==> config.mk <==
export PLATFORM = ihp-sg13g2
export DESIGN_NAME = pulse_train_gen
export DESIGN_NICKNAME = d
export VERILOG_FILES = /design/src/rtl/pulse_train_gen.sv
export SDC_FILE = /design/constraint.sdc
export NUM_CORES = 1
export LEC_CHECK = 0
export CAP_MARGIN = 20
export CORE_AREA = 18 18 81 84
export CTS_CLUSTER_DIAMETER = 30
export DETAILED_ROUTE_END_ITERATION = 10
export DIE_AREA = 0 0 99 102
export DONT_BUFFER_PORTS = 1
export GPL_TIMING_DRIVEN = 0
export SYNTH_ARGS = -nofsm -noshare
export SYNTH_HDL_FRONTEND = slang
export SYNTH_SLANG_ARGS = --single-unit
==> constraint.sdc <==
create_clock -name clk -period 0.9 [get_ports clk]
set_input_delay 0.18 -clock clk [delete_from_list [all_inputs] [get_ports clk]]
set_output_delay 0.18 -clock clk [all_outputs]
set_load 0.005 [all_outputs]
==> src/rtl/pulse_train_gen.sv <==
// Framed pulse-train transmitter: an arm strobe on start, then N pulses on c, then a done flag.
// All outputs are registered from the next state, so no input reaches an output combinationally.
module pulse_train_gen #(
  parameter int CNT_W     = 2,
  parameter int START_CYC = 1,
  parameter int HIGH_CYC  = 1,
  parameter int LOW_CYC   = 1
) (
  input  logic             clk,
  input  logic             rst_n,
  input  logic             req,
  input  logic [CNT_W-1:0] count,
  output logic             ack,
  output logic             busy,
  output logic             start,
  output logic             c,
  output logic             done
);

  localparam int TMAX = (START_CYC > HIGH_CYC) ?
                        ((START_CYC > LOW_CYC) ? START_CYC : LOW_CYC) :
                        ((HIGH_CYC > LOW_CYC) ? HIGH_CYC : LOW_CYC);
  localparam int TW = (TMAX > 1) ? $clog2(TMAX) : 1;

  localparam logic [TW-1:0] T_START = TW'(START_CYC - 1);
  localparam logic [TW-1:0] T_HIGH  = TW'(HIGH_CYC - 1);
  localparam logic [TW-1:0] T_LOW   = TW'(LOW_CYC - 1);

  typedef enum logic [2:0] {IDLE, START, HIGH, LOW, DONE} state_t;

  state_t           state, state_nx;
  logic [CNT_W-1:0] rem, rem_nx;
  logic [TW-1:0]    tmr, tmr_nx;
  logic             ack_nx;
  logic             tmr_exp;

  assign tmr_exp = (tmr == '0);

  always_ff @(posedge clk or negedge rst_n) begin
    if (!rst_n) begin
      state <= IDLE;
      rem   <= '0;
      tmr   <= '0;
      ack   <= 1'b0;
      busy  <= 1'b0;
      start <= 1'b0;
      c     <= 1'b0;
      done  <= 1'b0;
    end else begin
      state <= state_nx;
      rem   <= rem_nx;
      tmr   <= tmr_nx;
      ack   <= ack_nx;
      busy  <= (state_nx != IDLE);
      start <= (state_nx == START);
      c     <= (state_nx == HIGH);
      done  <= (state_nx == DONE);
    end
  end

  // ack is only raised on the accepting edge, which yields the first START cycle
  always_comb begin
    state_nx = state;
    rem_nx   = rem;
    tmr_nx   = tmr;
    ack_nx   = 1'b0;
    case (state)
      IDLE: begin
        if (req) begin
          state_nx = START;
          rem_nx   = count;
          tmr_nx   = T_START;
          ack_nx   = 1'b1;
        end
      end
      START, LOW: begin
        if (tmr_exp) begin
          if (rem == '0) begin
            state_nx = DONE;
          end else begin
            state_nx = HIGH;
            tmr_nx   = T_HIGH;
          end
        end else begin
          tmr_nx = tmr - TW'(1);
        end
      end
      HIGH: begin
        if (tmr_exp) begin
          state_nx = LOW;
          tmr_nx   = T_LOW;
          if (rem != '0) rem_nx = rem - CNT_W'(1);
        end else begin
          tmr_nx = tmr - TW'(1);
        end
      end
      DONE: begin
        state_nx = IDLE;
      end
      default: begin
        state_nx = IDLE;
      end
    endcase
  end

endmodule

==> ihp-sg13g2_excerpts/config.mk <==
# From ihp-sg13g2/config.mk (excerpt)
# The design's config.mk overrides what is set with ?=.
export DONT_USE_CELLS += \
sg13g2_lgcp_1 \
sg13g2_sighold \
sg13g2_slgcp_1 \
sg13g2_dfrbp_2
export MIN_ROUTING_LAYER    ?= Metal2
export MAX_ROUTING_LAYER    ?= Metal5
==> ihp-sg13g2_excerpts/tech.lef <==
# From ihp-sg13g2/lef/sg13g2_tech.lef (excerpt)
LAYER Metal2
  TYPE ROUTING ;
  DIRECTION VERTICAL ;
  PITCH 0.48 ;
  WIDTH 0.20 ;
END Metal2
LAYER Metal3
  TYPE ROUTING ;
  DIRECTION HORIZONTAL ;
  PITCH 0.42 ;
  WIDTH 0.20 ;
END Metal3
LAYER Metal4
  TYPE ROUTING ;
  DIRECTION VERTICAL ;
  PITCH 0.48 ;
  WIDTH 0.20 ;
END Metal4
LAYER Metal5
  TYPE ROUTING ;
  DIRECTION HORIZONTAL ;
  PITCH 0.42 ;
  WIDTH 0.20 ;
END Metal5
# From ihp-sg13g2/lef/sg13g2_stdcell.lef (excerpt)
SITE CoreSite
  CLASS CORE ;
  SIZE 0.48 BY 3.78 ;
END CoreSite
==> ihp-sg13g2_excerpts/setRC.tcl <==
# From ihp-sg13g2/setRC.tcl (excerpt)
# Resistance in kohm and capacitance in pF, per um of wire. Final timing uses extracted values instead.
set_layer_rc -layer Metal2 -resistance 2.53519E-03 -capacitance 1.69121E-04
set_layer_rc -layer Metal3 -resistance 1.54329E-03 -capacitance 1.82832E-04
set_layer_rc -layer Metal4 -resistance 6.31424E-04 -capacitance 1.66454E-04
set_layer_rc -layer Metal5 -resistance 6.84051E-04 -capacitance 8.57431E-05
set_wire_rc -signal -resistance 2.07259E-03 -capacitance 1.73072E-04
set_wire_rc -clock -resistance 2.48603E-03 -capacitance 1.44812E-04
==> ihp-sg13g2_excerpts/cells.lib <==
/* Parts of the Liberty data used for synthesis and timing (excerpt, values as in the source). It
   holds, for a selection of cell families, the type with the most total area after synthesis of the
   first run. Some cells of the worst setup path after synthesis of the first run are included.
   Delay tables are given for some arcs of that path, cut to the rows and columns near its slews and
   loads. Of an arc's conditions, only those that set its delay on the path are kept. Other cells,
   attributes and tables are omitted. */
/* ihp-sg13g2/lib/sg13g2_stdcell_typ_1p20V_25C.lib */
library (sg13g2_stdcell_typ_1p20V_25C) {
  delay_model : table_lookup;
  capacitive_load_unit (1,pf);
  leakage_power_unit : "1pW";
  time_unit : "1ns";
  voltage_unit : "1V";
  input_threshold_pct_fall : 50;
  input_threshold_pct_rise : 50;
  nom_temperature : 25;
  nom_voltage : 1.2;
  output_threshold_pct_fall : 50;
  output_threshold_pct_rise : 50;
  slew_lower_threshold_pct_fall : 20;
  slew_lower_threshold_pct_rise : 20;
  slew_upper_threshold_pct_fall : 80;
  slew_upper_threshold_pct_rise : 80;
  operating_conditions (sg13g2_stdcell_typ_1p20V_25C) {
    process : 1;
    temperature : 25;
    voltage : 1.2;
  }
  lu_table_template (TIMING_DELAY_7x7ds1) {
    variable_1 : input_net_transition;
    variable_2 : total_output_net_capacitance;
  }
  cell (sg13g2_a21o_1) {
    area : 12.7008;
    cell_leakage_power : 158.296;
    pin (X) {
      direction : "output";
      function : "((A1*A2)+B1)";
      timing () {
        related_pin : "B1";
        timing_sense : positive_unate;
        timing_type : combinational;
        when : "(A1 * !A2)";
        cell_rise (TIMING_DELAY_7x7ds1) {
          index_1 ("0.0186, 0.0966");
          index_2 ("0.001, 0.0234");
          values ( \
            "0.0528939, 0.119182", \
            "0.0869486, 0.154797" \
          );
        }
      }
    }
    pin (A1) {
      direction : "input";
      capacitance : 0.00271758;
    }
    pin (A2) {
      direction : "input";
      capacitance : 0.00280734;
    }
    pin (B1) {
      direction : "input";
      capacitance : 0.00263163;
    }
  }
  cell (sg13g2_dfrbpq_1) {
    area : 48.9888;
    cell_leakage_power : 510.516;
    pin (Q) {
      direction : "output";
      function : "IQ";
      timing () {
        related_pin : "CLK";
        timing_sense : non_unate;
        timing_type : rising_edge;
        cell_fall (TIMING_DELAY_7x7ds1) {
          index_1 ("0.0186, 0.0966");
          index_2 ("0.001, 0.0234");
          values ( \
            "0.154285, 0.209118", \
            "0.191894, 0.246853" \
          );
        }
      }
    }
    pin (CLK) {
      direction : "input";
      capacitance : 0.00276968;
    }
    pin (D) {
      direction : "input";
      capacitance : 0.00141962;
    }
    pin (RESET_B) {
      direction : "input";
      capacitance : 0.00508666;
    }
    ff (IQ,IQN) {
      clear : "RESET_B'";
      clocked_on : "CLK";
      next_state : "D";
    }
  }
  cell (sg13g2_inv_1) {
    area : 5.4432;
    cell_leakage_power : 63.0032;
    pin (Y) {
      direction : "output";
      function : "!(A)";
    }
    pin (A) {
      direction : "input";
      capacitance : 0.00286745;
    }
  }
  cell (sg13g2_nand3_1) {
    area : 9.072;
    cell_leakage_power : 87.1848;
    pin (Y) {
      direction : "output";
      function : "!(A*B*C)";
    }
    pin (A) {
      direction : "input";
      capacitance : 0.00287977;
    }
    pin (B) {
      direction : "input";
      capacitance : 0.00300949;
    }
    pin (C) {
      direction : "input";
      capacitance : 0.00297917;
    }
  }
  cell (sg13g2_nand4_1) {
    area : 10.8864;
    pin (Y) {
      direction : "output";
      function : "!(A*B*C*D)";
      timing () {
        related_pin : "D";
        timing_sense : negative_unate;
        timing_type : combinational;
        cell_fall (TIMING_DELAY_7x7ds1) {
          index_1 ("0.0186, 0.0966, 0.174");
          index_2 ("0.001, 0.0234");
          values ( \
            "0.0829563, 0.26089", \
            "0.108794, 0.289985", \
            "0.1265, 0.313436" \
          );
        }
      }
    }
    pin (A) {
      direction : "input";
      capacitance : 0.00287103;
    }
    pin (B) {
      direction : "input";
      capacitance : 0.00301034;
    }
    pin (C) {
      direction : "input";
      capacitance : 0.00302907;
    }
    pin (D) {
      direction : "input";
      capacitance : 0.00299934;
    }
  }
  cell (sg13g2_nor2_2) {
    area : 10.8864;
    pin (Y) {
      direction : "output";
      function : "!(A+B)";
      timing () {
        related_pin : "A";
        timing_sense : negative_unate;
        timing_type : combinational;
        cell_rise (TIMING_DELAY_7x7ds1) {
          index_1 ("0.0186, 0.0966");
          index_2 ("0.001, 0.0234");
          values ( \
            "0.0393946, 0.106203", \
            "0.0627281, 0.136898" \
          );
        }
      }
    }
    pin (A) {
      direction : "input";
      capacitance : 0.00580332;
    }
    pin (B) {
      direction : "input";
      capacitance : 0.00560432;
    }
  }
  cell (sg13g2_o21ai_1) {
    area : 9.072;
    cell_leakage_power : 126.64;
    pin (Y) {
      direction : "output";
      function : "!((A1+A2)*B1)";
      timing () {
        related_pin : "B1";
        timing_sense : negative_unate;
        timing_type : combinational;
        when : "(!A1 * A2)";
        cell_rise (TIMING_DELAY_7x7ds1) {
          index_1 ("0.0186, 0.0966");
          index_2 ("0.001, 0.0234");
          values ( \
            "0.0262113, 0.103863", \
            "0.049992, 0.147256" \
          );
        }
      }
    }
    pin (A1) {
      direction : "input";
      capacitance : 0.00337155;
    }
    pin (A2) {
      direction : "input";
      capacitance : 0.0033406;
    }
    pin (B1) {
      direction : "input";
      capacitance : 0.00320963;
    }
  }
}
# Cells and area after synthesis of the first run, for the excerpt's cell types
synth_cell_usage:
  columns: ["cell_type", "count", "total_area_um2"]
  rows:
  - ["dfrbpq_1", 8, 391.9]
  - ["a21o_1", 3, 38.1]
  - ["o21ai_1", 3, 27.2]
  - ["inv_1", 4, 21.8]
  - ["nand3_1", 2, 18.1]
  - ["nand4_1", 1, 10.9]
  - ["nor2_2", 1, 10.9]
  - ["types not in the excerpt (9)", 11, 94.3]
  - ["total", 33, 613.3]

# Worst setup path after synthesis of the first run, arc by arc
# OpenSTA, ideal clock, no wires.
synth_path_start:
  path_kind: "register to register"
  launch_clk_at_ns: 0.0000
synth_path_arcs:
  columns: ["cell_type", "pins", "edge_in_out", "input_slew_ns", "fanout", "load_cap_pF", "cell_delay_ns"]
  rows:
  - ["dfrbpq_1", "CLK->Q", "rise->fall", 0.0000, 5, 0.0188, 0.1889]
  - ["nor2_2", "A->Y", "fall->rise", 0.0656, 7, 0.0213, 0.1180]
  - ["nand4_1", "D->Y", "rise->fall", 0.1078, 1, 0.0031, 0.1286]
  - ["o21ai_1", "B1->Y", "fall->rise", 0.0815, 1, 0.0027, 0.0525]
  - ["a21o_1", "B1->X", "rise->rise", 0.0687, 1, 0.0014, 0.0760]
synth_path_end:
  t_arrival_ns: 0.5640
  required_time_ns: 0.7834
  setup_slack_ns: 0.2194

==> results.py, run 1 <==
metrics = {
    "floorplan": {
        "dieArea_mm2": 0.0101,
        "fp.dieH_um": 102,
        "core_mm2": 0.00401,
        "initial_core_util_pct": 15.3,
        "taps": 0,
        "rows": 17,
        "die_x_um": 99,
        "ios": 10,
    },
    "critical_path": {
        "criticalPathCategory": "reg -> reg",
        "worstReg2RegStart": "state[2]",
        "reg2reg_slack_ns": 0.14,
        "worstPathArrival_ns": 0.80,
        "worst_setup_path_start_kind": "flop",
        "r2r_cells": 4,
        "cp_max_fo": 7,
        "cp.required_ns": 0.94,
        "worstReg2RegEnd": "rem[0]",
        "end_kind": "flop",
    },
    "clock_tree": {
        "clock_sinks": 8,
        "cts_hold_buf": 0,
        "postCtsSetupBuffers": 0,
        "h-tree-depth": 1,
        "clk_pin_slew_worst_paths_ns": 0.05,
        "cts-root-buf": "buf_2",
        "cts_made_buffers": 3,
        "cts_max_path_buffers": 2,
        "tritoncts": "done",
        "cts_resized": 0,
        "clkLatencyLatePin_ns": 0.15,
    },
    "timing": {
        "tns_ns": 0,
        "tightest_slew_ns": 0.136,
        "finalSetupViolCount": 0,
        "drv_fanout": 0,
        "hold_viol_final": 0,
        "min_period_ns": 0.764,
        "period_share_pct": 84.8,
        "worst_clock_skew_ns": 0.00440,
        "rsz0062_at_grt": "false",
        "drv_slew": 0,
        "slew_headroom_pct": 94.6,
        "clock.fmax_ghz": 1.31,
        "fin_hold_ws_ns": 0.121,
    },
    "detailed_routing": {
        "routed_via_density": 6.17,
        "drc": 0,
        "drt_iter0_drc": 37,
        "dr.pass1.iters": 2,
        "num_vias": 222,
        "antenna_left": 0,
        "wire_per_inst_um": 26.7,
        "wl_um": 962,
    },
    "pwr": {
        "p_per_area_mw_per_mm2": 1810,
        "peakVddDrop_mv": 1.30,
        "switching_share_pct": 23.8,
        "power_leakage_uw": 0.211,
        "combPwrFrac_pct": 19.1,
        "power_switching_uw": 275,
        "intPower_uw": 881,
        "p_seq_share_pct": 69.0,
        "p_clk_share_pct": 11.9,
    },
    "synth": {
        "ys_warn_count": 1,
        "synth_top_cell_by_area": "dfrbpq_1",
        "syn_area_um2": 613,
        "synthTopCellsByCount": "8 x dfrbpq_1, 4 x inv_1, 3 x a21o_1, 3 x a21oi_1, 3 x o21ai_1",
        "synth.distinct_cells": 16,
        "synth_most_common_cell": "dfrbpq_1",
        "synth.avg_cell_area_um2": 18.6,
        "ys_seq_elements": 8,
        "netlist_instances": 33,
        "synth_area_leaders": "dfrbpq_1 64%, a21o_1 6.2%, a21oi_1 4.4%",
        "synth-main-ff-cell": "dfrbpq_1",
        "seq_area_frac_synth_pct": 63.9,
        "syn_nets": 38,
        "synth_top_area_share_pct": 63.9,
    },
    "final_layout": {
        "stdcell_area_um2": 640,
        "multiInputGateArea_um2": 185,
        "fillCellCount": 298,
        "nets": 43,
        "syn_to_final_growth_pct": 4.44,
        "fin_util_pct": 16.0,
        "ff_latch_area_um2": 392,
        "n_antenna_cell": 0,
        "finalNonFillerCells": 36,
        "drive_gt1_share_pct": 13.9,
    },
    "global_route": {
        "grt_pass1_wl_mm": 1.43,
        "grt_pass1_vias": 235,
        "grt.overflow.total": 0,
        "grt_max_degree": 9,
        "track_usage_pct": 1.52,
        "antenna_found_initial": 0,
    },
    "placement": {
        "port_buffers": 0,
        "gp_congestion": 0.468,
        "placed_cells": 33,
        "dpl-instance-area_um2": 613,
        "dp_hpwl_um": 753,
    },
    "run_status": {
        "outcome": "completed",
    },
    "hold_path": {
        "hp-class": "in -> async",
    },
    "run": {
        "max_cap_violations": 0,
    },
}
## cell usage in the layout, fill, tap and decap left out
cell type and instances:
nor4_1 1, nand4_1 1, dfrbpq_1 8, nand2b_1 1, buf_2 3, nand3_1 2, nor2_2 1, nor2b_1 1
a21oi_1 3, nor3_1 1, inv_2 1, o21ai_1 3, inv_1 4, a21o_1 3, nor2_1 1, buf_1 1
nand2_1 1
## cell families (layout without fill, tap and decap cells)
logic type	count (synthesis)	in the layout	synth area share, %
flops	8	8	63.9
buf+inv	6	9	5.92
simple gates	10	10	15.1
compound gates	9	9	15.1
## worst max path at each step
stage                        start     end  slack [ns]  cells after the start
after floorplan           state[2]  rem[0]        0.22                      4
after global placement    state[2]  rem[0]        0.14                      4
after detailed placement  state[2]  rem[0]        0.13                      4
after CTS                 state[2]  rem[0]        0.12                      4
after global routing      state[2]  rem[0]        0.07                      4
final                     state[2]  rem[0]        0.14                      4
## flip-flops by register name (all words and copies together) (netlist names)
register and cells:
rem 2, state 3, busy 1, ack 1, c 1
## stage by stage
stage               total power, uW  worst slack (ns)
floorplan                       968             0.219
global route                   1230            0.0696
CTS                            1170             0.120
global placement               1020             0.141
finish                         1160             0.136
detailed placement             1030             0.131
## critical path, cell delays in order, from the launching register on
cell and delay [ns]:
dfrbpq_1 0.23, nor2_2 0.15, nand4_1 0.14, o21ai_1 0.06, a21o_1 0.08
## per-layer routing
metal	track usage [%]	wire, um	up-vias
Metal3	3.01	592	2
Metal1	-	-	123
Metal2	3.06	361	97
Metal5	0	0	-
Metal4	0	8	0
## power groups by stage
stage | Combinational (uW) | Sequential, uW | Clock, uW
2_1_floorplan | 188 | 780 | 0
3_3_place_gp | 216 | 805 | 0
3_5_place_dp | 221 | 808 | 0
4_1_cts | 223 | 801 | 143
5_1_grt | 250 | 817 | 159
6_report | 220 | 798 | 138
## cell type report
class / count / area share [%]
Inverter: 5 / 4.53
Buffer: 1 / 1.13
Sequential cell: 8 / 61.2
Multi-Input combinational cell: 19 / 28.9
Clock buffer: 3 / 4.25
Power figures use the tool's default switching activity.
==> run 2: changes to the inputs <==
==> constraint.sdc (replaced) <==
create_clock -name clk -period 0.8 [get_ports clk]
set_input_delay 0.16 -clock clk [delete_from_list [all_inputs] [get_ports clk]]
set_output_delay 0.16 -clock clk [all_outputs]
set_load 0.005 [all_outputs]
==> results.py, run 2 (synthesis results as in run 1) <==
metrics = {
    "critical_path": {
        "cp.required_ns": 0.84,
        "critical-path-slowest-cell": "dfrbpq_1",
        "cp_max_fo": 7,
        "worstReg2RegStart": "state[0]",
        "end_kind": "flop",
        "reg2reg_slack_ns": 0.07,
        "slowest_delay_ns": 0.21,
        "r2r_cells": 4,
        "worst_setup_path_start_kind": "flop",
        "cp_top_family": "simple AND/OR/NAND/NOR gates",
        "crit_buf_inv": 0,
        "criticalPathCategory": "reg -> reg",
        "crit_chain": "nor2_2 -> nand4_1 -> o21ai_1 -> a21o_1",
        "worstReg2RegEnd": "rem[0]",
        "cp-startpoint": "state[0]",
        "worstPathArrival_ns": 0.77,
    },
    "timing": {
        "worst_clock_skew_ns": 0.00479,
        "fin_hold_ws_ns": 0.101,
        "slew_headroom_pct": 95.1,
        "finalSetupViolCount": 0,
        "rsz0062_at_grt": "false",
        "min_period_ns": 0.725,
        "drv_fanout": 0,
        "tns_ns": 0,
        "drv_slew": 0,
        "tightest_slew_ns": 0.123,
        "period_share_pct": 90.6,
        "hold_viol_final": 0,
        "clock.fmax_ghz": 1.38,
    },
    "final_layout": {
        "fillCellCount": 296,
        "syn_to_final_growth_pct": 8.28,
        "fin_util_pct": 16.6,
        "reg_top3": "state x3, rem x2",
        "mostFrequentLayoutCell": "dfrbpq_1",
        "nets": 46,
        "max_flop_register": "state",
        "final_cell_mix": "7 x dfrbpq_1, 4 x inv_1, 4 x buf_1",
        "n_antenna_cell": 0,
        "largest_reg_flops": 3,
        "stdcell_area_um2": 664,
        "drive_gt1_share_pct": 15.4,
    },
    "global_route": {
        "antenna_found_initial": 0,
        "grt_pass1_vias": 235,
        "grt_max_degree": 9,
        "track_usage_pct": 1.52,
        "grt.overflow.total": 0,
        "grt_pass1_wl_mm": 1.43,
    },
    "floorplan": {
        "initial_core_util_pct": 15.3,
        "fp.dieH_um": 102,
        "die_x_um": 99,
        "taps": 0,
        "rows": 17,
        "dieArea_mm2": 0.0101,
        "ios": 10,
        "core_mm2": 0.00401,
    },
    "detailed_routing": {
        "drc": 0,
        "antenna_left": 0,
        "drt_iter0_drc": 28,
        "wire_per_inst_um": 26.0,
        "num_vias": 241,
        "dr.pass1.iters": 2,
        "wl_mm": 1.02,
        "routed_via_density": 6.18,
    },
    "placement": {
        "dp_hpwl_um": 753,
        "dpl-instance-area_um2": 613,
        "gp_congestion": 0.468,
        "port_buffers": 0,
    },
    "clock_tree": {
        "cts_made_buffers": 3,
        "clkLatencyLatePin_ns": 0.15,
        "h-tree-depth": 1,
        "clock_sinks": 8,
        "cts-root-buf": "buf_2",
        "clk_pin_slew_worst_paths_ns": 0.05,
        "tritoncts": "done",
        "cts_max_path_buffers": 2,
    },
    "pwr": {
        "power_uw": 1350,
        "peakVddDrop_mv": 1.97,
        "intPower_uw": 1020,
        "combPwrFrac_pct": 21.6,
        "p_seq_share_pct": 66.8,
        "switching_share_pct": 24.1,
        "p_clk_share_pct": 11.5,
        "power_switching_uw": 325,
        "p_per_area_mw_per_mm2": 2030,
        "power_leakage_uw": 0.210,
    },
    "run_status": {
        "outcome": "completed",
    },
    "run": {
        "max_cap_violations": 0,
    },
    "hold_path": {
        "hp-class": "in -> async",
    },
}
-- run 2: cell count changes in the layout (fill, tap and decap cells not counted) --
cell,previous run,this run
dfrbpq_1,8,7
dfrbpq_2,0,1
buf_1,1,4
-- run 2: final cells by class --
class,instances,area (um2),area share [%]
buffer,1,7.26,1.09
clock buffer,3,27.2,4.10
inverter,5,29.0,4.37
multi-input combinational,19,185,27.9
sequential,8,394,59.3
timing repair buffer,3,21.8,3.28
-- run 2: layer usage --
metal	routed length [um]	GRT usage, %	vias to the layer above
Metal1	-	-	129
Metal2	395	3.06	110
Metal3	611	3.01	2
Metal4	7	0	0
Metal5	0	0	-
-- run 2: per-stage QoR --
step | worst slack (ns) | cells
final | 0.0749 | 39
after global routing | 0.0140 | 39
after CTS | 0.0202 | 36
after detailed placement | 0.0313 | 33
after global placement | 0.0407 | 33
after floorplan | 0.119 | 33
-- run 2: worst max-delay path by stage --
| stage | to | cells past startpoint |
|---|---|---|
| final | rem[0] | 4 |
| after global routing | rem[0] | 4 |
| after CTS | rem[0] | 4 |
| after detailed placement | rem[0] | 4 |
| after global placement | rem[0] | 4 |
| after floorplan | rem[0] | 4 |
-- run 2: power by group through the flow --
stage / Combinational [uW] / Sequential, uW / Clock [uW]
finish: 292 / 903 / 156
global placement: 243 / 906 / 0
detailed placement: 249 / 909 / 0
floorplan: 212 / 877 / 0
CTS: 251 / 901 / 161
global route: 324 / 925 / 179
-- run 2: what timing repair did --
action                     4_1_cts  5_1_grt
hold buffers                     0        0
setup buffers                    0        3
setup endpoints to repair        0        2
resized for setup                0        1
==> run 3: changes to the inputs <==
--- a/config.mk
+++ b/config.mk
@@ -12,6 +12,7 @@
 export DIE_AREA = 0 0 99 102
 export DONT_BUFFER_PORTS = 1
 export GPL_TIMING_DRIVEN = 0
+export PLACE_DENSITY = 0.39
 export SYNTH_ARGS = -nofsm -noshare
 export SYNTH_HDL_FRONTEND = slang
 export SYNTH_SLANG_ARGS = --single-unit
==> results.py, run 3 (synthesis results as in run 1) <==
metrics = {
    "run_status": {
        "outcome": "completed",
    },
    "detailed_routing": {
        "wire_per_inst_um": 26.6,
        "drc": 0,
        "routed_via_density": 6.16,
        "wl_mm": 1.01,
        "dr.pass1.iters": 4,
        "num_vias": 234,
        "drt_iter0_drc": 9,
        "antenna_left": 0,
    },
    "timing": {
        "setup_ws_ns": 0.0782,
        "slew_headroom_pct": 94.9,
        "hold_viol_final": 0,
        "worst_clock_skew_ns": 0.00898,
        "period_share_pct": 90.2,
        "drv_slew": 0,
        "clock.fmax_ghz": 1.39,
        "rsz0062_at_grt": "false",
        "tns_ns": 0,
        "tightest_slew_ns": 0.128,
        "min_period_ns": 0.722,
        "drv_fanout": 0,
        "fin_hold_ws_ns": 0.0967,
        "finalSetupViolCount": 0,
    },
    "final_layout": {
        "final_cell_mix": "6 x dfrbpq_1, 4 x inv_1",
        "mostFrequentLayoutCell": "dfrbpq_1",
        "n_antenna_cell": 0,
        "syn_to_final_growth_pct": 7.40,
        "max_flop_register": "state",
        "drive_gt1_share_pct": 18.4,
        "fillCellCount": 296,
        "ff_latch_area_um2": 396,
        "multiInputGateArea_um2": 185,
        "reg_top3": "state x3, rem x2",
        "nets": 45,
        "largest_reg_flops": 3,
    },
    "placement": {
        "gp_congestion": 0.464,
        "dp_slack_ns": 0.0242,
        "dp_hpwl_um": 770,
        "port_buffers": 0,
    },
    "floorplan": {
        "dieArea_mm2": 0.0101,
        "fp.dieH_um": 102,
        "rows": 17,
        "taps": 0,
        "die_x_um": 99,
        "core_mm2": 0.00401,
        "ios": 10,
        "initial_core_util_pct": 15.3,
    },
    "global_route": {
        "grt_pass1_wl_mm": 1.63,
        "grt.overflow.total": 0,
        "grt_pass1_vias": 256,
        "grt_max_degree": 9,
        "antenna_found_initial": 0,
        "track_usage_pct": 1.60,
    },
    "clock_tree": {
        "cts_max_path_buffers": 2,
        "clock_sinks": 8,
        "cts_made_buffers": 3,
        "h-tree-depth": 1,
        "clkLatencyLatePin_ns": 0.15,
        "clk_pin_slew_worst_paths_ns": 0.05,
        "tritoncts": "done",
        "cts-root-buf": "buf_2",
    },
    "critical_path": {
        "worst_setup_path_start_kind": "flop",
        "worstReg2RegEnd": "rem[0]",
        "criticalPathCategory": "reg -> reg",
        "r2r_cells": 4,
        "cp_max_fo": 7,
        "end_kind": "flop",
        "worstPathArrival_ns": 0.77,
        "reg2reg_slack_ns": 0.08,
        "cp.required_ns": 0.84,
        "worstReg2RegStart": "state[0]",
    },
    "pwr": {
        "peakVddDrop_mv": 4.21,
        "power_leakage_uw": 0.211,
        "p_per_area_mw_per_mm2": 2030,
    },
    "run": {
        "max_cap_violations": 0,
    },
    "hold_path": {
        "hp-class": "in -> async",
    },
}
-- run 3: cell type report --
| class | count | area share [%] |
|---|---|---|
| Sequential cell | 8 | 60.1 |
| Multi-Input combinational cell | 19 | 28.1 |
| Inverter | 5 | 4.41 |
| Clock buffer | 3 | 4.13 |
| Timing Repair Buffer | 2 | 2.20 |
| Buffer | 1 | 1.10 |
-- run 3: worst max path at each step --
| stage | from | endpoint | slack [ns] | depth (start not counted) |
|---|---|---|---|---|
| 5_1_grt | state[2] | rem[1] | 0.008 | 4 |
| 6_report | state[0] | rem[0] | 0.08 | 4 |
| 3_5_place_dp | state[2] | rem[0] | 0.02 | 4 |
| 2_1_floorplan | state[2] | rem[0] | 0.12 | 4 |
| 3_3_place_gp | state[2] | rem[0] | 0.02 | 4 |
| 4_1_cts | state[2] | rem[0] | 0.01 | 4 |
-- run 3: metrics by stage --
stage / cell area, um2 / utilization [%] / cells / total power [uW]
finish: 659 / 16.4 / 38 / 1340
detailed placement: 613 / 15.3 / 33 / 1170
global route: 659 / 16.4 / 38 / 1430
CTS: 640 / 16.0 / 36 / 1320
floorplan: 613 / - / 33 / 1090
global placement: 613 / 15.3 / 33 / 1160
-- run 3: layer usage --
metal	vias up	global-route usage, %	wire (um)
Metal5	-	0	0
Metal4	0	0	7
Metal3	2	3.53	630
Metal2	104	2.73	373
Metal1	128	-	-
-- run 3: critical path: stages, from the launching register on --
cell and delay, ns:
dfrbpq_2 0.21, nor2_2 0.13, nand4_1 0.14, o21ai_1 0.06, a21o_1 0.08
-- run 3: where the power goes --
group	internal [uW]	switching, uW
logic	139	136
clock network	74.1	84.8
registers	805	99.6
total	1020	321
-- run 3: timing repair --
item / 4_1_cts / 5_1_grt
hold buffers: 0 / 0
hold endpoints to repair: 0 / 0
setup buffers: 0 / 2
resized for setup: 0 / 2
setup endpoints to repair: 0 / 2
